Note: the PDK is modified. The flow below ran on ASAP7 with modified .lib files, in which the cells' delays, pin capacitances and power were randomly rescaled. The results are therefore not those of the original ASAP7. The other PDK files (.lef, .gds, wire RC) are unchanged.

`src/rtl/count_day.sv`:
```
// Day-of-month counter (BCD 01..31) for the century clock. Advances on the daily
// carry, clamps to the current month length and emits the month-advance pulse.
module count_day #(
  parameter int MAX_DISPLAY_UNIT = 4,
  parameter int MAX_DISPLAY_TEN  = 2
) (
  input  logic                        clk,
  input  logic                        rst_n,
  input  logic                        en_dy,
  input  logic                        set_mode,
  input  logic                        up,
  input  logic                        down,
  input  logic                        T,
  input  logic                        TO,
  input  logic                        TN,
  input  logic                        leap,
  output logic [MAX_DISPLAY_UNIT-1:0] day_unit,
  output logic [MAX_DISPLAY_TEN-1:0]  day_ten,
  output logic                        pulse_dy
);

  logic [MAX_DISPLAY_UNIT-1:0] r_unit;
  logic [MAX_DISPLAY_TEN-1:0]  r_ten;
  logic [MAX_DISPLAY_UNIT-1:0] w_nextUnit;
  logic [MAX_DISPLAY_TEN-1:0]  w_nextTen;
  logic [MAX_DISPLAY_UNIT-1:0] w_lenUnit;
  logic [MAX_DISPLAY_TEN-1:0]  w_lenTen;
  logic [MAX_DISPLAY_UNIT-1:0] w_incUnit;
  logic [MAX_DISPLAY_TEN-1:0]  w_incTen;
  logic [MAX_DISPLAY_UNIT-1:0] w_decUnit;
  logic [MAX_DISPLAY_TEN-1:0]  w_decTen;
  logic                        w_tenBad;
  logic                        w_valid;
  logic                        w_atMax;
  logic                        w_overLen;

  // Anything other than a clean one-hot month class is treated as a 31-day month.
  always_comb begin
    w_lenTen  = MAX_DISPLAY_TEN'(3);
    w_lenUnit = MAX_DISPLAY_UNIT'(1);
    unique case ({T, TO, TN})
      3'b010:  w_lenUnit = MAX_DISPLAY_UNIT'(0);
      3'b001: begin
        w_lenTen  = MAX_DISPLAY_TEN'(2);
        w_lenUnit = leap ? MAX_DISPLAY_UNIT'(9) : MAX_DISPLAY_UNIT'(8);
      end
      default: ;
    endcase
  end

  generate
    if (MAX_DISPLAY_TEN > 2) begin : g_tenCheck
      assign w_tenBad = (r_ten > MAX_DISPLAY_TEN'(3));
    end else begin : g_tenNoCheck
      assign w_tenBad = 1'b0;
    end
  endgenerate

  assign w_valid   = (r_unit <= MAX_DISPLAY_UNIT'(9)) && !w_tenBad &&
                     !((r_unit == '0) && (r_ten == '0));
  assign w_atMax   = (r_ten == w_lenTen) && (r_unit == w_lenUnit);
  assign w_overLen = (r_ten > w_lenTen) || ((r_ten == w_lenTen) && (r_unit > w_lenUnit));

  assign w_incUnit = (r_unit == MAX_DISPLAY_UNIT'(9)) ? '0 : r_unit + MAX_DISPLAY_UNIT'(1);
  assign w_incTen  = (r_unit == MAX_DISPLAY_UNIT'(9)) ? r_ten + MAX_DISPLAY_TEN'(1) : r_ten;
  assign w_decUnit = (r_unit == '0) ? MAX_DISPLAY_UNIT'(9) : r_unit - MAX_DISPLAY_UNIT'(1);
  assign w_decTen  = (r_unit == '0) ? r_ten - MAX_DISPLAY_TEN'(1) : r_ten;

  // Repair and clamp take precedence over setting and advancing.
  always_comb begin
    w_nextUnit = r_unit;
    w_nextTen  = r_ten;
    if (!w_valid) begin
      w_nextUnit = MAX_DISPLAY_UNIT'(1);
      w_nextTen  = '0;
    end else if (w_overLen) begin
      w_nextUnit = w_lenUnit;
      w_nextTen  = w_lenTen;
    end else if (set_mode) begin
      if (up && !down) begin
        if (w_atMax) begin
          w_nextUnit = MAX_DISPLAY_UNIT'(1);
          w_nextTen  = '0;
        end else begin
          w_nextUnit = w_incUnit;
          w_nextTen  = w_incTen;
        end
      end else if (down && !up) begin
        if ((r_ten == '0) && (r_unit == MAX_DISPLAY_UNIT'(1))) begin
          w_nextUnit = w_lenUnit;
          w_nextTen  = w_lenTen;
        end else begin
          w_nextUnit = w_decUnit;
          w_nextTen  = w_decTen;
        end
      end
    end else if (en_dy) begin
      if (w_atMax) begin
        w_nextUnit = MAX_DISPLAY_UNIT'(1);
        w_nextTen  = '0;
      end else begin
        w_nextUnit = w_incUnit;
        w_nextTen  = w_incTen;
      end
    end
  end

  always_ff @(posedge clk or negedge rst_n) begin
    if (!rst_n) begin
      r_unit <= MAX_DISPLAY_UNIT'(1);
      r_ten  <= '0;
    end else begin
      r_unit <= w_nextUnit;
      r_ten  <= w_nextTen;
    end
  end

  assign day_unit = r_unit;
  assign day_ten  = r_ten;
  assign pulse_dy = en_dy && !set_mode && w_atMax && w_valid && !w_overLen;

endmodule
```
`config.mk`:
```
export PLATFORM = asap7
export DESIGN_NAME = count_day
export DESIGN_NICKNAME = d
export VERILOG_FILES = /design/src/rtl/count_day.sv
export SDC_FILE = /design/constraint.sdc
export NUM_CORES = 1
export LEC_CHECK = 0
export BUFFER_PORTS_ARGS = -buffer_cell BUFx4_ASAP7_75t_R
export CAP_MARGIN = 10
export CORE_UTILIZATION = 40
export CORNER = TC
export CTS_BUF_LIST = BUFx2_ASAP7_75t_R
export DETAILED_ROUTE_END_ITERATION = 7
export GPL_TIMING_DRIVEN = 0
export REMOVE_ABC_BUFFERS = 1
export SLEW_MARGIN = 20
export SYNTH_ARGS = -nofsm -noshare
export SYNTH_HDL_FRONTEND = slang
export SYNTH_SLANG_ARGS = --single-unit
export TC_NLDM_LIB_FILES = /design/modified/asap7sc7p5t_AO_RVT_TT_nldm_211120.lib /design/modified/asap7sc7p5t_INVBUF_RVT_TT_nldm_220122.lib /design/modified/asap7sc7p5t_OA_RVT_TT_nldm_211120.lib /design/modified/asap7sc7p5t_SIMPLE_RVT_TT_nldm_211120.lib /design/modified/asap7sc7p5t_SEQ_RVT_TT_nldm_220123.lib
export TNS_END_PERCENT = 30
```
`constraint.sdc`:
```
# times in ps, capacitances in fF
create_clock -name clk -period 240 [get_ports clk]
set_clock_uncertainty 20 [all_clocks]
set_input_delay 24 -clock clk [delete_from_list [all_inputs] [get_ports clk]]
set_output_delay 24 -clock clk [all_outputs]
set_load 2 [all_outputs]
```
`asap7_excerpts/config.mk`:
```
# Some lines of asap7/config.mk
# The design's config.mk overrides what is set with ?=.
export DONT_USE_CELLS          = *x1p*_ASAP7* *xp*_ASAP7*
export DONT_USE_CELLS          += SDF* ICG*
export IO_PLACER_H             ?= M4
export IO_PLACER_V             ?= M5
export PLACE_DENSITY ?= 0.60
export MIN_ROUTING_LAYER       ?= M2
export MIN_CLK_ROUTING_LAYER   ?= M4
export MAX_ROUTING_LAYER       ?= M7
```
`asap7_excerpts/tech.lef`:
```
# Some lines of asap7/lef/asap7_tech_1x_201209.lef
LAYER M2
  TYPE ROUTING ;
  DIRECTION HORIZONTAL ;
  WIDTH 0.018 ;
  PITCH 0.045 0.036 ;
END M2
LAYER M3
  TYPE ROUTING ;
  DIRECTION VERTICAL ;
  PITCH 0.036 ;
  WIDTH 0.018 ;
END M3
LAYER M4
  TYPE ROUTING ;
  DIRECTION HORIZONTAL ;
  PITCH 0.048 ;
  WIDTH 0.024 ;
END M4
LAYER M5
  TYPE ROUTING ;
  DIRECTION VERTICAL ;
  PITCH 0.048 ;
  WIDTH 0.024 ;
END M5
LAYER M6
  TYPE ROUTING ;
  DIRECTION HORIZONTAL ;
  PITCH 0.064 ;
  WIDTH 0.032 ;
END M6
LAYER M7
  TYPE ROUTING ;
  DIRECTION VERTICAL ;
  PITCH 0.064 ;
  WIDTH 0.032 ;
  TYPE ROUTING ;
  DIRECTION VERTICAL ;
END M7
# Some lines of asap7/lef/asap7sc7p5t_28_R_1x_220121a.lef
SITE asap7sc7p5t
  CLASS CORE ;
  SIZE 0.054 BY 0.270 ;
END asap7sc7p5t
```
`asap7_excerpts/setRC.tcl`:
```
# Some lines of asap7/setRC.tcl
# Resistance in kohm and capacitance in fF, per um of wire. Final timing uses extracted values instead.
set_layer_rc -layer M2 -resistance 4.62311E-02 -capacitance 1.84542E-01
set_layer_rc -layer M3 -resistance 3.63251E-02 -capacitance 1.53955E-01
set_layer_rc -layer M4 -resistance 2.03083E-02 -capacitance 1.89434E-01
set_layer_rc -layer M5 -resistance 1.93005E-02 -capacitance 1.71593E-01
set_layer_rc -layer M6 -resistance 1.18619E-02 -capacitance 1.76146E-01
set_layer_rc -layer M7 -resistance 1.25311E-02 -capacitance 1.47030E-01
set_wire_rc -signal -resistance 3.23151E-02 -capacitance 1.73323E-01
set_wire_rc -clock -resistance 5.13971E-02 -capacitance 1.44549E-01
```
`asap7_excerpts/modified/cells.lib`:
```
/* Modified .lib (not the original ASAP7 values) */
/* An excerpt, not the whole library; the values are the modified ones that the flow read. It holds,
   for a selection of cell families, the type with the most total area after synthesis of run 1. It
   also covers part of the worst setup path after synthesis of run 1. Delay tables are given for
   some arcs of that path, cut to the rows and columns near its slews and loads. Where several
   tables fit an arc's edges, the slowest sets its delay; tables that set no delay on this path are
   left out. The other tables are samples, cut to their first index points. Units and nominal
   conditions, the same in each file, are given once. Other cells, attributes and tables are
   omitted. */
/* /design/modified/asap7sc7p5t_AO_RVT_TT_nldm_211120.lib (modified) */
library (asap7sc7p5t_AO_RVT_TT_nldm_211120) {
  delay_model : table_lookup;
  capacitive_load_unit (1,ff);
  leakage_power_unit : "1pW";
  time_unit : "1ps";
  voltage_unit : "1V";
  nom_voltage : 0.7;
  lu_table_template (delay_template_7x7_x1) {
    variable_1 : input_net_transition;
    variable_2 : total_output_net_capacitance;
  }
  cell (AO211x2_ASAP7_75t_R) {
    area : 0.23328;
    pin (Y) {
      direction : output;
      function : "(A1 * A2) + (B) + (C)";
      timing () {
        related_pin : "A2";
        timing_sense : positive_unate;
        timing_type : combinational;
        cell_rise (delay_template_7x7_x1) {
          index_1 ("5, 10, 20");
          index_2 ("1.44, 2.88");
          values ( \
            "26.9655, 30.9267", \
            "28.1182, 32.0638", \
            "30.3787, 34.3224" \
          );
        }
      }
    }
    pin (A1) {
      direction : input;
      capacitance : 0.787047;
    }
    pin (A2) {
      direction : input;
      capacitance : 0.741579;
    }
    pin (B) {
      direction : input;
      capacitance : 0.713517;
    }
    pin (C) {
      direction : input;
      capacitance : 0.748086;
    }
  }
  cell (AO31x2_ASAP7_75t_R) {
    area : 0.23328;
    leakage_power () {
      value : 119.238;
    }
    pin (Y) {
      direction : output;
      function : "(A1 * A2 * A3) + (B)";
      timing () {
        related_pin : "B";
        timing_sense : positive_unate;
        timing_type : combinational;
        when : "(A1 * A2 * !A3)";
        cell_rise (delay_template_7x7_x1) {
          index_1 ("5, 10, 20");
          index_2 ("1.44, 2.88");
          values ( \
            "23.3344, 27.4437", \
            "24.9285, 28.9299", \
            "28.2367, 32.2773" \
          );
        }
      }
    }
    pin (A1) {
      direction : input;
      capacitance : 0.963577;
    }
    pin (A2) {
      direction : input;
      capacitance : 0.896918;
    }
    pin (A3) {
      direction : input;
      capacitance : 0.887966;
    }
    pin (B) {
      direction : input;
      capacitance : 0.793244;
    }
  }
  cell (AOI21x1_ASAP7_75t_R) {
    area : 0.11664;
    pin (Y) {
      direction : output;
      function : "(!A1 * !B) + (!A2 * !B)";
      timing () {
        related_pin : "A2";
        timing_sense : negative_unate;
        timing_type : combinational;
        cell_rise (delay_template_7x7_x1) {
          index_1 ("20, 40");
          index_2 ("0.36, 0.72, 1.44");
          values ( \
            "12.5938, 14.2575, 17.3414", \
            "15.831, 17.8532, 21.5697" \
          );
        }
      }
    }
    pin (A1) {
      direction : input;
      capacitance : 0.967892;
    }
    pin (A2) {
      direction : input;
      capacitance : 0.838061;
    }
    pin (B) {
      direction : input;
      capacitance : 0.986902;
    }
  }
}
/* /design/modified/asap7sc7p5t_INVBUF_RVT_TT_nldm_220122.lib (modified) */
library (asap7sc7p5t_INVBUF_RVT_TT_nldm_211120) {
  lu_table_template (delay_template_7x7_x1) {
    variable_1 : input_net_transition;
    variable_2 : total_output_net_capacitance;
  }
  power_lut_template (power_template_7x7_x1) {
    variable_1 : input_transition_time;
    variable_2 : total_output_net_capacitance;
  }
  cell (BUFx12f_ASAP7_75t_R) {
    area : 0.26244;
    pin (Y) {
      direction : output;
      function : "A";
      timing () {
        related_pin : "A";
        timing_sense : positive_unate;
        timing_type : combinational;
        cell_fall (delay_template_7x7_x1) {
          index_1 ("20, 40, 80");
          index_2 ("5.76, 11.52");
          values ( \
            "18.3791, 20.3836", \
            "23.4505, 25.5212", \
            "30.3944, 32.6341" \
          );
        }
      }
    }
    pin (A) {
      direction : input;
      capacitance : 1.68687;
    }
  }
  cell (BUFx6f_ASAP7_75t_R) {
    area : 0.1458;
    leakage_power () {
      value : 266.027;
    }
    pin (Y) {
      direction : output;
      function : "A";
      timing () {
        related_pin : "A";
        timing_sense : positive_unate;
        timing_type : combinational;
        cell_rise (delay_template_7x7_x1) {
          index_1 ("10, 20, 40");
          index_2 ("2.88, 5.76");
          values ( \
            "13.9569, 16.0109", \
            "16.7667, 18.8124", \
            "21.0038, 23.1121" \
          );
        }
      }
      internal_power () {
        related_pin : "A";
        rise_power (power_template_7x7_x1) {
          index_1 ("5, 10");
          index_2 ("2.88, 5.76");
          values ( \
            "0.400575, 0.418721", \
            "0.392329, 0.409171" \
          );
        }
      }
    }
    pin (A) {
      direction : input;
      capacitance : 0.866066;
    }
  }
  cell (INVx1_ASAP7_75t_R) {
    area : 0.04374;
    leakage_power () {
      value : 31.2069;
    }
    pin (Y) {
      direction : output;
      function : "!A";
    }
    pin (A) {
      direction : input;
      capacitance : 0.502142;
    }
  }
  cell (INVx8_ASAP7_75t_R) {
    area : 0.1458;
    pin (Y) {
      direction : output;
      function : "!A";
      timing () {
        related_pin : "A";
        timing_sense : negative_unate;
        timing_type : combinational;
        cell_rise (delay_template_7x7_x1) {
          index_1 ("5, 10");
          index_2 ("5.76, 11.52");
          values ( \
            "7.03903, 10.124", \
            "8.91412, 11.9827" \
          );
        }
      }
    }
    pin (A) {
      direction : input;
      capacitance : 3.73456;
    }
  }
}
/* /design/modified/asap7sc7p5t_OA_RVT_TT_nldm_211120.lib (modified) */
library (asap7sc7p5t_OA_RVT_TT_nldm_211120) {
  lu_table_template (delay_template_7x7_x1) {
    variable_1 : input_net_transition;
    variable_2 : total_output_net_capacitance;
  }
  power_lut_template (power_template_7x7_x1) {
    variable_1 : input_transition_time;
    variable_2 : total_output_net_capacitance;
  }
  cell (OA21x2_ASAP7_75t_R) {
    area : 0.10206;
    leakage_power () {
      value : 72.907;
    }
    pin (Y) {
      direction : output;
      function : "(A1 * B) + (A2 * B)";
      timing () {
        related_pin : "A1";
        timing_sense : positive_unate;
        timing_type : combinational;
        cell_rise (delay_template_7x7_x1) {
          index_1 ("5, 10, 20");
          index_2 ("1.44, 2.88, 5.76");
          values ( \
            "11.7795, 13.8391, 17.4138", \
            "12.6289, 14.6871, 18.2573", \
            "14.4776, 16.5045, 20.081" \
          );
        }
      }
      internal_power () {
        related_pin : "B";
        when : "(!A1 * A2)";
        rise_power (power_template_7x7_x1) {
          index_1 ("5, 10, 20");
          index_2 ("1.44, 2.88, 5.76");
          values ( \
            "0.21454, 0.224908, 0.235426", \
            "0.209966, 0.220021, 0.230809", \
            "0.204798, 0.209452, 0.221169" \
          );
        }
      }
    }
    pin (A1) {
      direction : input;
      capacitance : 0.504762;
    }
    pin (A2) {
      direction : input;
      capacitance : 0.532251;
    }
    pin (B) {
      direction : input;
      capacitance : 0.521115;
    }
  }
}
/* /design/modified/asap7sc7p5t_SIMPLE_RVT_TT_nldm_211120.lib (modified) */
library (asap7sc7p5t_SIMPLE_RVT_TT_nldm_211120) {
  lu_table_template (delay_template_7x7_x1) {
    variable_1 : input_net_transition;
    variable_2 : total_output_net_capacitance;
  }
  cell (AND2x2_ASAP7_75t_R) {
    area : 0.08748;
    leakage_power () {
      value : 74.893;
    }
    pin (Y) {
      direction : output;
      function : "(A * B)";
      timing () {
        related_pin : "A";
        timing_sense : positive_unate;
        timing_type : combinational;
        cell_rise (delay_template_7x7_x1) {
          index_1 ("5, 10");
          index_2 ("1.44, 2.88, 5.76");
          values ( \
            "12.754, 15.1059, 19.192", \
            "13.5491, 15.8938, 19.9956" \
          );
        }
      }
    }
    pin (A) {
      direction : input;
      capacitance : 0.347995;
    }
    pin (B) {
      direction : input;
      capacitance : 0.378952;
    }
  }
  cell (NAND2x1_ASAP7_75t_R) {
    area : 0.08748;
    leakage_power () {
      value : 35.5818;
    }
    pin (Y) {
      direction : output;
      function : "(!A) + (!B)";
      timing () {
        related_pin : "A";
        timing_sense : negative_unate;
        timing_type : combinational;
        cell_rise (delay_template_7x7_x1) {
          index_1 ("5, 10, 20");
          index_2 ("0.72, 1.44, 2.88");
          values ( \
            "6.74512, 8.67185, 12.4298", \
            "7.86013, 9.8501, 13.5955", \
            "10.238, 12.1904, 15.9823" \
          );
        }
      }
    }
    pin (A) {
      direction : input;
      capacitance : 1.109;
    }
    pin (B) {
      direction : input;
      capacitance : 1.10917;
    }
  }
  cell (NOR2x1_ASAP7_75t_R) {
    area : 0.08748;
    leakage_power () {
      value : 30.3632;
    }
    pin (Y) {
      direction : output;
      function : "(!A * !B)";
      timing () {
        related_pin : "A";
        timing_sense : negative_unate;
        timing_type : combinational;
        cell_rise (delay_template_7x7_x1) {
          index_1 ("5, 10");
          index_2 ("0.72, 1.44, 2.88");
          values ( \
            "6.64724, 8.65669, 12.6153", \
            "7.72415, 9.74946, 13.7287" \
          );
        }
      }
    }
    pin (A) {
      direction : input;
      capacitance : 0.89121;
    }
    pin (B) {
      direction : input;
      capacitance : 0.90529;
    }
  }
  cell (OR3x1_ASAP7_75t_R) {
    area : 0.08748;
    leakage_power () {
      value : 41.4903;
    }
    pin (Y) {
      direction : output;
      function : "(A) + (B) + (C)";
      timing () {
        related_pin : "A";
        timing_sense : positive_unate;
        timing_type : combinational;
        cell_rise (delay_template_7x7_x1) {
          index_1 ("5, 10");
          index_2 ("0.72, 1.44");
          values ( \
            "8.24891, 10.1463", \
            "9.28785, 11.1816" \
          );
        }
      }
    }
    pin (A) {
      direction : input;
      capacitance : 0.455462;
    }
    pin (B) {
      direction : input;
      capacitance : 0.425858;
    }
    pin (C) {
      direction : input;
      capacitance : 0.426078;
    }
  }
  cell (TIEHIx1_ASAP7_75t_R) {
    area : 0.04374;
    leakage_power () {
      value : 0.482258;
    }
    pin (H) {
      direction : output;
      function : "1";
    }
  }
  cell (XNOR2x2_ASAP7_75t_R) {
    area : 0.16038;
    leakage_power () {
      value : 144.288;
    }
    pin (Y) {
      direction : output;
      function : "(A * B) + (!A * !B)";
      timing () {
        related_pin : "A";
        timing_sense : positive_unate;
        timing_type : combinational;
        when : "B";
        cell_rise (delay_template_7x7_x1) {
          index_1 ("5, 10, 20");
          index_2 ("1.44, 2.88");
          values ( \
            "18.0987, 21.1532", \
            "19.053, 22.107", \
            "20.911, 23.9549" \
          );
        }
      }
    }
    pin (A) {
      direction : input;
      capacitance : 0.962928;
    }
    pin (B) {
      direction : input;
      capacitance : 0.930945;
    }
  }
}
/* /design/modified/asap7sc7p5t_SEQ_RVT_TT_nldm_220123.lib (modified) */
library (asap7sc7p5t_SEQ_RVT_TT_nldm_220123) {
  lu_table_template (delay_template_7x7) {
    variable_1 : input_net_transition;
    variable_2 : total_output_net_capacitance;
  }
  power_lut_template (passive_power_template_7x1) {
    variable_1 : input_transition_time;
  }
  cell (DFFASRHQNx1_ASAP7_75t_R) {
    area : 0.37908;
    leakage_power () {
      value : 190.446;
    }
    pin (QN) {
      direction : output;
      function : "IQN";
      timing () {
        related_pin : "CLK";
        timing_sense : non_unate;
        timing_type : rising_edge;
        cell_fall (delay_template_7x7) {
          index_1 ("5, 10, 20");
          index_2 ("1.44, 2.88");
          values ( \
            "44.1811, 51.0842", \
            "45.492, 52.3985", \
            "48.0448, 54.9527" \
          );
        }
      }
    }
    pin (CLK) {
      direction : input;
      capacitance : 0.499931;
      internal_power () {
        when : "(!D * !RESETN * !SETN * !QN)";
        rise_power (passive_power_template_7x1) {
          index_1 ("5, 10");
          values ( \
            "0.202931, 0.200722" \
          );
        }
      }
    }
    pin (D) {
      direction : input;
      capacitance : 0.606613;
    }
    pin (RESETN) {
      direction : input;
      capacitance : 0.798973;
    }
    pin (SETN) {
      direction : input;
      capacitance : 1.16581;
    }
    ff (IQN,IQNN) {
      clear : "!SETN";
      clocked_on : "CLK";
      next_state : "!D";
      preset : "!RESETN";
    }
  }
}
```
# results with the modified .lib
-- After elaboration in Yosys (flattened, before gate mapping)
Index checks and enable logic that the tools add are counted.
Widths: inputs -> output; s select.
- flip-flop bits (word level): 6
- bits of input ports: 10
- output and inout bits: 7
- logic and storage cells: 62
- add/subtract/negate cells: 4
- magnitude comparators: 3
- eq/ne operators: 9
- muxes and demuxes: 23
- reductions and logical operators: 21
- operator list (operator ; number):
    $mux 4 ; 10
    $mux 2 ; 10
    $logic_and 1x1->1 ; 11
    $pmux 4 s2 ; 1
    $ne 6x2->1 const B ; 1
    $logic_not 1->1 ; 5
    $ne 5x2->1 const B ; 1
    $add 4x1->4 const B ; 1
    $eq 4x1->1 const B ; 1
    $eq 4x4->1 ; 1
    $eq 4x4->1 const B ; 1
    $gt 4x4->1 ; 1
    $le 4x4->1 const B ; 1
    $logic_not 4->1 ; 1
    $ne 4x3->1 const B ; 1
    $sub 4x1->4 const B ; 1
    $eq 3x1->1 const B ; 1
    $eq 3x2->1 const B ; 1
    $reduce_and 3->1 ; 1
    $add 2x1->2 const B ; 1
    $eq 2x2->1 ; 1
    $gt 2x2->1 ; 1
    $logic_not 2->1 ; 1
    $mux 1 ; 2
    3 further kinds ; 3

-- Depth between registers and ports, before layout
Gate-level depths: netlist of run 1.
- depth in word-level cells: 9
- gate-level depth with buffers: 9
- mapped depth without buffers: 6

-- Least setup slack after synthesis of run 1
No wires, ideal clock.
- path kind: register to register
- start point: reg r_unit[3] (netlist: day_unit[3])
- end point: reg r_unit[0] (netlist: day_unit[0])
- data arrival time: 196.1 ps
- required time: 201.4 ps
- setup slack: 5.3 ps
- cell stages (with the launch flop): 9
- buffers on the path: 2
- cell sequence: DFFASRHQNx1 BUFx12f INVx8 AO31x2 AO211x2 BUFx6f AO32x1 AOI221x1 AOI21x1
- longest elaborated chain between the ends: 8
- RTL lines (what ; RTL line ; RTL):
    start, declared ; 22 ; logic [MAX_DISPLAY_UNIT-1:0] r_unit;
    start signal, assigned ; 113 ; r_unit <= w_nextUnit;
    $logic_not 4->1 / $eq 4x1->1 (equally long branches) ; 60, 66, 89 ;
    $mux 4 / $logic_and 1x1->1 (equally long branches) ; 66, 89 ;
    $mux 4 ; 89 ; if ((r_ten == '0) && (r_unit == MAX_DISPLAY_UNIT'(1))) begin
    $mux 4 ; 88 ; end else if (down && !up) begin
    $mux 4 ; 80 ; if (up && !down) begin
    $mux 4 ; 79 ; end else if (set_mode) begin
    $mux 4 ; 76 ; end else if (w_overLen) begin
    $mux 4 ; 73 ; if (!w_valid) begin
Several ways; a longest one is shown, not always the timed one. The select of a mux whose other input is x is not followed.
A chain may end at the register's enable or synchronous reset.

-- Worst setup path in the final report of run 1
- start point: reg r_unit[3] (netlist: day_unit[3])
- end point: reg r_ten[1] (netlist: day_ten[1])
- longest elaborated chain between the ends: 8
- RTL lines (what ; RTL line ; RTL):
    $eq 4x1->1 ; 89 ;
    $logic_and 1x1->1 ; 89 ;
    $mux 2 ; 89 ;
    $mux 2 ; 88 ;
    $mux 2 ; 80 ;
    $mux 2 ; 79 ;
    $mux 2 ; 76 ;
    $mux 2 ; 73 ;
    end signal, assigned ; 114 ; r_ten <= w_nextTen;
    end, declared ; 23 ; logic [MAX_DISPLAY_TEN-1:0] r_ten;
Several ways; a longest one is shown, not always the timed one. The select of a mux whose other input is x is not followed.

-- Cells and area after synthesis of run 1, for the excerpt's cell types
- cells by type (cell ; number ; area (um2)):
    DFFASRHQNx1 ; 6 ; 2.274
    OA21x2 ; 11 ; 1.123
    BUFx6f ; 7 ; 1.021
    AO31x2 ; 3 ; 0.700
    NOR2x1 ; 7 ; 0.612
    BUFx12f ; 2 ; 0.525
    INVx1 ; 12 ; 0.525
    OR3x1 ; 6 ; 0.525
    XNOR2x2 ; 3 ; 0.481
    AND2x2 ; 4 ; 0.350
    NAND2x1 ; 4 ; 0.350
    AO211x2 ; 1 ; 0.233
    AOI21x1 ; 2 ; 0.233
    INVx8 ; 1 ; 0.146
    TIEHIx1 ; 1 ; 0.044
    other types (25) ; 51 ; 5.847
    total ; 121 ; 14.988

-- Slew, load and delay along the worst setup path after synthesis of run 1
No wires, ideal clock.
- path kind: register to register
- launch clock arrival: 0.0 ps
- arc by arc (cell ; timing arc ; transitions ; input transition (ps) ; fanout ; load (fF) ; arc delay (ps) ; output arrival (ps)):
    DFFASRHQNx1 ; CLK -> QN ; rise -> fall ; 0.0 ; 1 ; 1.69 ; 44.0 ; 44.0
    BUFx12f ; A -> Y ; fall -> fall ; 22.4 ; 9 ; 8.50 ; 20.0 ; 64.0
    INVx8 ; A -> Y ; fall -> rise ; 9.0 ; 8 ; 5.58 ; 8.4 ; 72.4
    AO31x2 ; B -> Y ; rise -> rise ; 9.5 ; 1 ; 0.73 ; 22.8 ; 95.2
    AO211x2 ; A2 -> Y ; rise -> rise ; 10.7 ; 2 ; 1.36 ; 28.1 ; 123.3
    BUFx6f ; A -> Y ; rise -> rise ; 13.1 ; 10 ; 5.17 ; 16.5 ; 139.7
    AO32x1 ; B1 -> Y ; rise -> rise ; 10.2 ; 1 ; 0.76 ; 24.9 ; 164.6
    AOI221x1 ; B1 -> Y ; rise -> fall ; 14.4 ; 1 ; 0.84 ; 16.8 ; 181.4
    AOI21x1 ; A2 -> Y ; fall -> rise ; 25.4 ; 1 ; 0.61 ; 14.7 ; 196.1
- data arrival time: 196.1 ps
- required time: 201.4 ps
- setup slack: 5.3 ps

# results with the modified .lib
==> results of run 1 <==
## timing repair
item / CTS / global route
hold endpoints to repair: 6 / 0
setup endpoints to repair: 7 / 5
gates resized for setup: 5 / 1
pin swaps: 8 / 4
hold buffers: 2 / 0
setup buffers: 19 / 1
gates cloned: 0 / 1
## per-layer routing
layer | global-route usage (%) | up-vias
M1 | - | 510
M2 | 14.6 | 728
M3 | 14.1 | 45
M4 | 1.31 | 13
M5 | 1.64 | 0
M6 | 0 | 0
M7 | 0 | -
## cell usage after synthesis, drive strengths merged
cell type and instances:
XNOR2 3, OR2 4, AOI221 2, INV 15, DFFASRHQN 6, OA211 6, AOI21 2, TIEHI 1
AND3 2, OA21 11, AO32 4, OAI22 1, NAND2 5, AO211 1, AOI22 1, AO21 8
AND4 3, NOR2 7, AO221 1, AND5 1, AND2 4, AOI211 1, BUF 11, OAI21 3
OR3 6, OR4 4, AO31 3, AO22 3, OR5 2
## cells in the final DEF (no fill, tap or decap), drive strengths merged, types with 2 or more instances in the layout
| cell | instances |
|---|---|
| AND2 | 4 |
| AND3 | 2 |
| AND4 | 3 |
| AO21 | 8 |
| AO22 | 3 |
| AO31 | 3 |
| AO32 | 4 |
| AOI21 | 2 |
| AOI221 | 2 |
| BUF | 42 |
| DFFASRHQN | 6 |
| INV | 15 |
| NAND2 | 5 |
| NOR2 | 7 |
| OA21 | 11 |
| OA211 | 6 |
| OAI21 | 3 |
| OR2 | 4 |
| OR3 | 6 |
| OR4 | 4 |
| OR5 | 2 |
| TIEHI | 6 |
| XNOR2 | 3 |
## sequential cells by signal, summed over array words and instances (netlist names)
name	flops
day_ten	2
day_unit	4
## cells by family after synthesis
family / count (synthesis) / synth area share, %
AO/OA/AOI/OAI: 47 / 39.7
XOR/XNOR: 3 / 3.21
buffers and inverters: 26 / 16.9
flip-flops: 6 / 15.2
other: 1 / 0.292
AND/OR/NAND/NOR: 38 / 24.7
## power breakdown
group	switching (mW)	internal (mW)	total (mW)
Sequential	0.0111	0.0358	0.0469
Clock	0.0101	0.0102	0.0203
Combinational	0.168	0.217	0.385
Total	0.189	0.263	0.452
## metrics by stage
| stage | instance area [µm²] | utilization [%] |
|---|---|---|
| after floorplan | 13.5 | - |
| after global placement | 16.4 | 45.7 |
| after detailed placement | 16.4 | 45.7 |
| after CTS | 18.9 | 52.7 |
| after global routing | 19.1 | 53.2 |
| final | 19.1 | 53.2 |
## layout make-up
| type | instances | area, µm² | share of cell area [%] |
|---|---|---|---|
| inverters | 15 | 0.875 | 4.58 |
| clock buffers | 3 | 0.219 | 1.14 |
| multi-input cells | 88 | 10.1 | 53.1 |
| repair buffers | 39 | 4.05 | 21.2 |
| flip-flops and latches | 6 | 2.27 | 11.9 |
| tie cells | 6 | 0.262 | 1.37 |
| well taps | 44 | 1.28 | 6.71 |
## final timing paths
check	slack, ps	cells after the start	end	startpoint
min in group clk	24	5	day_unit[2]$_DFFE_PN0P_	set_mode
setup / recovery	-5	9	day_ten[1]$_DFFE_PN0P_	day_unit[3]$_DFFE_PN0P_
hold reg to reg	49	3	day_unit[2]$_DFFE_PN0P_	day_unit[2]$_DFFE_PN0P_
setup reg to reg	-5	9	day_ten[1]$_DFFE_PN0P_	day_unit[3]$_DFFE_PN0P_
hold / removal	5	3	day_unit[3]$_DFFE_PN0P_	rst_n
max in group asynchronous	176	3	day_unit[0]$_DFFE_PN1P_	rst_n
## tightest hold or removal path, delay by kind of cell
family                 cells  cell delay, ps
buffers and inverters      3              50
==> impl_metrics.toml, run 1 <==
[sta]
min_period_ps = 245
hold_viol = 0
fmax_mhz = 4070
setup_violations = 4
fin_ws_ps = -5.47
maxSlewViolCount = 0
maxSlewHeadroom_pct = 85.3
fin_tns_setup_ps = -18.4
period_share_pct = 102
hold_slack_ps = 4.68
rsz0062_at_grt = "yes"
worstMarginPinSlew_ps = 47.1

[routing]
drtPass1Iterations = 2
wire_per_inst_um = 1.69
dr_wl_m4_um = 17
ant_nets = 0
drt_iter0_drc = 18
vias = 1296
wl_um = 339
m2Wirelength_um = 135
drc = 0
wl_m3_um = 179
dr.max_layer_used = "M5"
via_per_inst = 6.45

[global_route]
grt_max_degree = 15
grt-ovfl-total = 0
track_usage_pct = 6.59
grt_first_pass_wirelength_um = 572
grt_pass1_vias = 1263

[final_layout]
fill_cells = 205
final_cell_count_no_fill = 201
drive_above_1_share_pct = 53.5
n_antenna_cell = 0
nNetsFinal = 169
area_delta_synth_final_pct = 27.5

[yosys]
ys_seq_elements = 6
synth_area_um2 = 15.0
ys_seq_area_share_pct = 15.2
yosysTopAreaCellShare_pct = 15.2
ys_warn_count = 1
syn_inst = 121
syn_area_per_cell_um2 = 0.124
yosysTopAreaCell = "DFFASRHQNx1"
ys_top_cells_by_area = "DFFASRHQNx1 15%, OA21x2 7.5%, BUFx6f 6.8%"
synth.distinct_cells = 40

[setup_path]
start_kind = "flop"
cp_max_fo = 6
crit_path_top_delay_cell = "DFFASRHQNx1"
path_delay_family = "compound AO/OA/AOI/OAI gates"
max_stage_delay_ps = 43
critPathCaptureType = "flop"
crit_type = "flop to flop"
critPathRequiredTime_ps = 235
timing.critical_path.buf_inv = 4
crit_chain = "BUFx6f > BUFx12f > INVx8 > AO31x2 > AO211x2 > BUFx6f > AOI221x1 > NOR2x1 > AO22x2"
crit_top_cell = "BUFx6f"
arrival_ps = 241

[floorplanning]
core_um2 = 35.9
num_rows = 22
die_h_um = 8.12
dieWidth_um = 8.12
pin_count = 17
die_area_um2 = 66.0
initial_core_util_pct = 41.7

[cts]
clock_latency_ps = 29
clock_path_buffers = 2
htreeDepth = 1
cts.clk_slew.worst_paths_ps = 11
cts_buffers = 3
cts_tree = "done"
cts_root_buf = "BUFx2"
clock-sinks = 6

[status]
violations = "negative setup slack"
status = "complete, but fails checks"

[hold_path]
hold_path_class = "primary input to async pin"

[power]
p_leak_nw = 8.97
power_uw = 452
peakVddDrop_mv = 4.47
power_density_mw_per_mm2 = 23700

[placed_design]
place_inst = 175
gp_congestion = 0.479
port_buffers = 16
dp_hpwl_um = 233
dp_slack_ps = -30.9

[flow_run]
cap_viol_max_count = 0
Power figures use the tool's default switching activity.
==> inputs of run 2 (changes only) <==
GPL_TIMING_DRIVEN = unset   (was 0)
# results with the modified .lib
==> run 2 against run 1 <==
- the run still ends with negative setup slack unresolved
- clock power increased by 4%
- final cell count decreased by 1.5%
- register-to-register slack improved by 6 ps
- global-route usage decreased by 0.21 points
- die area unchanged
- clock-buffer cell count unchanged
- design area decreased by 3.3%
- worst setup slack improved by 4.8 ps
- fmax increased by 2.0%
- core utilization decreased by 1.7 points
- critical endpoint is now pulse_dy
- highest routed layer unchanged
==> impl_metrics.toml, run 2 (synthesis gave the netlist of run 1 again) <==
[setup_path]
max_stage_delay_ps = 48
path_delay_family = "simple AND/OR/NAND/NOR gates"
ff2ff_setup_slack_ps = 0.7
crit_type = "flop to output port"
reg2reg_depth = 8
r2r-start = "day_unit[3]$_DFFE_PN0P_"
timing.critical_path.buf_inv = 4
r2r_end = "day_ten[1]$_DFFE_PN0P_"
start_kind = "flop"
critPathCaptureType = "output port"
critPathRequiredTime_ps = 196
arrival_ps = 197
cp_max_fo = 3
crit_path_top_delay_cell = "DFFASRHQNx1"
critPathLaunch = "day_ten[0]$_DFFE_PN0P_"
crit_chain = "BUFx3 > INVx5 > OR4x1 > AO211x2 > OR4x2 > INVx2 > BUFx6f"

[placed_design]
place_area_um2 = 17.6
dp_hpwl_um = 257
gp_congestion = 0.489
port_buffers = 16

[power]
peakVddDrop_mv = 4.81
power_uw = 429
p_leak_nw = 8.26
power_density_mw_per_mm2 = 23200

[status]
violations = "negative setup slack"
status = "complete, but fails checks"

[routing]
drc = 0
ant_nets = 0
vias = 1307
wire_per_inst_um = 1.70
drt_iter0_drc = 43
wl_um = 336
drtPass1Iterations = 2
via_per_inst = 6.60

[floorplanning]
die_area_um2 = 66.0
core_um2 = 35.9
dieWidth_um = 8.12
initial_core_util_pct = 41.7
pin_count = 17
num_rows = 22
die_h_um = 8.12

[final_layout]
drive_above_1_share_pct = 51.3
n_antenna_cell = 0
area_delta_synth_final_pct = 23.3
mostFrequentLayoutCell = "BUFx3"
nNetsFinal = 166
fill_cells = 218
design_area_um2 = 18.5
layout_common_cells = "17 x BUFx3, 15 x BUFx4, 11 x INVx1, 11 x OA21x2"
largest_reg_flops = 4

[sta]
period_share_pct = 100
hold_slack_ps = 4.98
min_period_ps = 241
maxSlewHeadroom_pct = 85.1
fin_tns_setup_ps = -0.627
maxSlewViolCount = 0
fmax_mhz = 4160
setup_violations = 1
fin_ws_ps = -0.627
worstMarginPinSlew_ps = 47.8
rsz0062_at_grt = "yes"
hold_viol = 0

[cts]
clock_latency_ps = 29
htreeDepth = 1
cts_tree = "done"
clock-sinks = 6
cts.clk_slew.worst_paths_ps = 12
cts_root_buf = "BUFx2"
clock_path_buffers = 2
cts_buffers = 3

[global_route]
grt-ovfl-total = 0
grt_max_degree = 17
track_usage_pct = 6.38
grt_first_pass_wirelength_um = 535
grt_pass1_vias = 1184

[flow_run]
cap_viol_max_count = 0

[hold_path]
hold_path_class = "primary input to async pin"
-- run 2: changes by cell type in the layout (fill, tap and decap cells not counted), sizes merged --
| cell | before | now |
|---|---|---|
| BUF | 42 | 39 |
-- run 2: final cells by class --
type | instances | area (µm²) | area share, %
Clock buffer | 3 | 0.219 | 1.18
Inverter | 15 | 0.860 | 4.65
Multi-Input combinational cell | 88 | 10.1 | 54.8
Sequential cell | 6 | 2.27 | 12.3
Tap cell | 44 | 1.28 | 6.94
Tie cell | 6 | 0.262 | 1.42
Timing Repair Buffer | 36 | 3.46 | 18.7
-- run 2: per-stage QoR --
step | setup WS [ps] | instances | util [%]
after floorplan | -11.8 | 115 | -
after global placement | 0.354 | 188 | 48.9
after detailed placement | -1.43 | 188 | 48.9
after CTS | -3.03 | 198 | 51.5
after global routing | -7.52 | 198 | 51.5
final | -0.627 | 198 | 51.5
-- run 2: worst max path at each step --
stage | to | slack [ps] | cells past startpoint
2_1_floorplan | day_unit[0]$_DFFE_PN1P_ | -12 | 6
3_3_place_gp | day_ten[0]$_DFFE_PN0P_ | 0.4 | 6
3_5_place_dp | day_unit[0]$_DFFE_PN1P_ | -1 | 6
4_1_cts | pulse_dy | -3 | 6
5_1_grt | pulse_dy | -8 | 7
6_report | pulse_dy | -0.6 | 7
-- run 2: what timing repair did --
| item | CTS | global route |
|---|---|---|
| pin swaps | 5 | 2 |
| gates resized for setup | 3 | 0 |
| setup buffers | 5 | 0 |
| endpoints found under the hold margin | 6 | 0 |
| hold buffers | 2 | 0 |
| endpoints found under the setup margin | 3 | 4 |
-- run 2: where the power goes --
group,switching [mW],internal (mW),leakage [nW]
sequential,0.0114,0.0358,0.662
combinational,0.161,0.200,7.47
clock,0.0109,0.0102,0.133
total,0.183,0.246,8.26
-- run 2: worst min-delay path, delay by kind of cell --
family   cells  cell delay, ps
buf+inv      3              51
-- run 2: metal layers --
| layer | up-vias | part of all wire, % | track usage (%) | wire length, µm |
|---|---|---|---|---|
| M6 | 0 | 0 | 0 | 0 |
| M2 | 699 | 36 | 14.3 | 121 |
| M7 | - | 0 | 0 | 0 |
| M3 | 87 | 50 | 12.7 | 167 |
| M5 | 0 | 3.9 | 2.36 | 13 |
| M4 | 17 | 10 | 1.62 | 34 |
| M1 | 504 | - | - | - |
==> inputs of run 3 (changes only) <==
==> constraint.sdc (replaced) <==
# times in ps, capacitances in fF
create_clock -name clk -period 240 [get_ports clk]
set_clock_uncertainty 20 [all_clocks]
set_input_delay 12 -clock clk [delete_from_list [all_inputs] [get_ports clk]]
set_output_delay 12 -clock clk [all_outputs]
set_load 2 [all_outputs]
# results with the modified .lib
==> run 3 against run 2 <==
- the flow still finishes with violations (negative setup slack)
- power is 0.23% lower
- die area unchanged
- final cell count grew 1.0%
- critical path depth did not move
- routed wire length shrank 6.0%
- worst setup slack worse by 2.3 ps
- sequential power is 5.3% higher
- first-iteration DRC count is 12% lower
- via count down 2.3%
- hold slack worse by 1.0 ps
- highest routed layer unchanged
- fmax down 0.95%
==> impl_metrics.toml, run 3 (synthesis gave the netlist of run 1 again) <==
[global_route]
track_usage_pct = 6.01
grt_pass1_vias = 1200
grt_max_degree = 13
grt-ovfl-total = 0
grt_first_pass_wirelength_um = 515

[cts]
clock_latency_ps = 29
cts.clk_slew.worst_paths_ps = 12
cts_tree = "done"
clock-sinks = 6
cts_root_buf = "BUFx2"
cts_buffers = 3
htreeDepth = 1
clock_path_buffers = 2

[routing]
dr_wl_m4_um = 22
vias = 1277
m2Wirelength_um = 117
drtPass1Iterations = 3
ant_nets = 0
via_per_inst = 6.39
drc = 0
wl_um = 316
wire_per_inst_um = 1.58
wl_m3_um = 166
drt_iter0_drc = 38

[status]
status = "complete, but fails checks"
violations = "negative setup slack"

[placed_design]
dp_slack_ps = 3.36
dp_hpwl_um = 250
gp_congestion = 0.474
port_buffers = 16
place_area_um2 = 17.5
place_inst = 186

[setup_path]
cp_max_fo = 4
crit_type = "flop to flop"
start_kind = "flop"
arrival_ps = 247
ff2ff_setup_slack_ps = -3
critPathCaptureType = "flop"
critPathRequiredTime_ps = 244

[power]
power.switching_uw = 181
combPwrFrac_pct = 83.6
pwr-share-clk_pct = 4.8
power_uw = 428
peakVddDrop_mv = 4.98
switching_share_pct = 42.1
power_density_mw_per_mm2 = 23000
seqPwrFrac_pct = 11.6
internal_power_uw = 248
p_leak_nw = 8.38

[sta]
fin_ws_ps = -2.94
fmax_mhz = 4120
worstMarginPinSlew_ps = 45.4
period_share_pct = 101
setup_violations = 1
hold_viol = 0
rsz0062_at_grt = "yes"
maxSlewHeadroom_pct = 85.8
min_period_ps = 243
fin_tns_setup_ps = -2.94
hold_slack_ps = 3.97
maxSlewViolCount = 0

[final_layout]
design_area_um2 = 18.6
postLayoutCoreUtil_pct = 51.9
n_antenna_cell = 0
largest_reg_flops = 4
nNetsFinal = 168
area_delta_synth_final_pct = 24.3
mostFrequentLayoutCell = "BUFx3"
drive_above_1_share_pct = 52.6
final_cell_count_no_fill = 200
layout_common_cells = "18 x BUFx3, 15 x BUFx4, 11 x INVx1, 11 x OA21x2"

[flow_run]
cap_viol_max_count = 0

[floorplanning]
core_um2 = 35.9
dieWidth_um = 8.12
num_rows = 22
die_h_um = 8.12
die_area_um2 = 66.0
initial_core_util_pct = 41.7
pin_count = 17

[hold_path]
hold_path_class = "primary input to async pin"
run 3: layer usage:
| layer | vias up | part of all wire (%) | global-route usage (%) |
|---|---|---|---|
| M1 | 508 | - | - |
| M2 | 696 | 37 | 12.3 |
| M3 | 59 | 53 | 13.6 |
| M4 | 14 | 7.0 | 1.25 |
| M5 | 0 | 2.5 | 1.70 |
| M6 | 0 | 0 | 0 |
| M7 | - | 0 | 0 |
run 3: worst paths after layout:
kind	cells past startpoint	from	end
max	7	day_unit[3]$_DFFE_PN0P_	day_ten[1]$_DFFE_PN0P_
min	4	rst_n	day_unit[2]$_DFFE_PN0P_
max reg2reg	7	day_unit[3]$_DFFE_PN0P_	day_ten[1]$_DFFE_PN0P_
min reg2reg	2	day_ten[0]$_DFFE_PN0P_	day_ten[0]$_DFFE_PN0P_
max in group asynchronous	4	rst_n	day_unit[0]$_DFFE_PN1P_
min in group clk	5	set_mode	day_unit[2]$_DFFE_PN0P_
run 3: what timing repair did:
| item | CTS | global route |
|---|---|---|
| hold endpoints to repair | 6 | 0 |
| setup buffers | 6 | 2 |
| endpoints found under the setup margin | 1 | 5 |
| pin swaps | 4 | 2 |
| hold buffers | 3 | 0 |
| gates resized for setup | 2 | 1 |
run 3: area by class of cell:
class | count | area [µm²]
multi-input combinational | 88 | 10.1
tie | 6 | 0.262
sequential | 6 | 2.27
clock buffer | 3 | 0.219
inverter | 15 | 0.860
timing repair buffer | 38 | 3.59
tap | 44 | 1.28
fill | 206 | 17.3
run 3: worst max-delay path: stages, from the launching register on:
cell	delay, ps
DFFASRHQNx1	43
BUFx6f	18
OR5x1	30
AO32x1	37
BUFx3	20
OA21x2	14
AO221x1	29
AO22x2	25
run 3: power groups by stage:
stage | combinational (mW) | clock [mW] | sequential, mW
after floorplan | 0.234 | 0 | 0.0725
after global placement | 0.334 | 0 | 0.0522
after detailed placement | 0.335 | 0 | 0.0516
after CTS | 0.354 | 0.0207 | 0.0498
after global routing | 0.372 | 0.0217 | 0.0508
final | 0.358 | 0.0204 | 0.0497
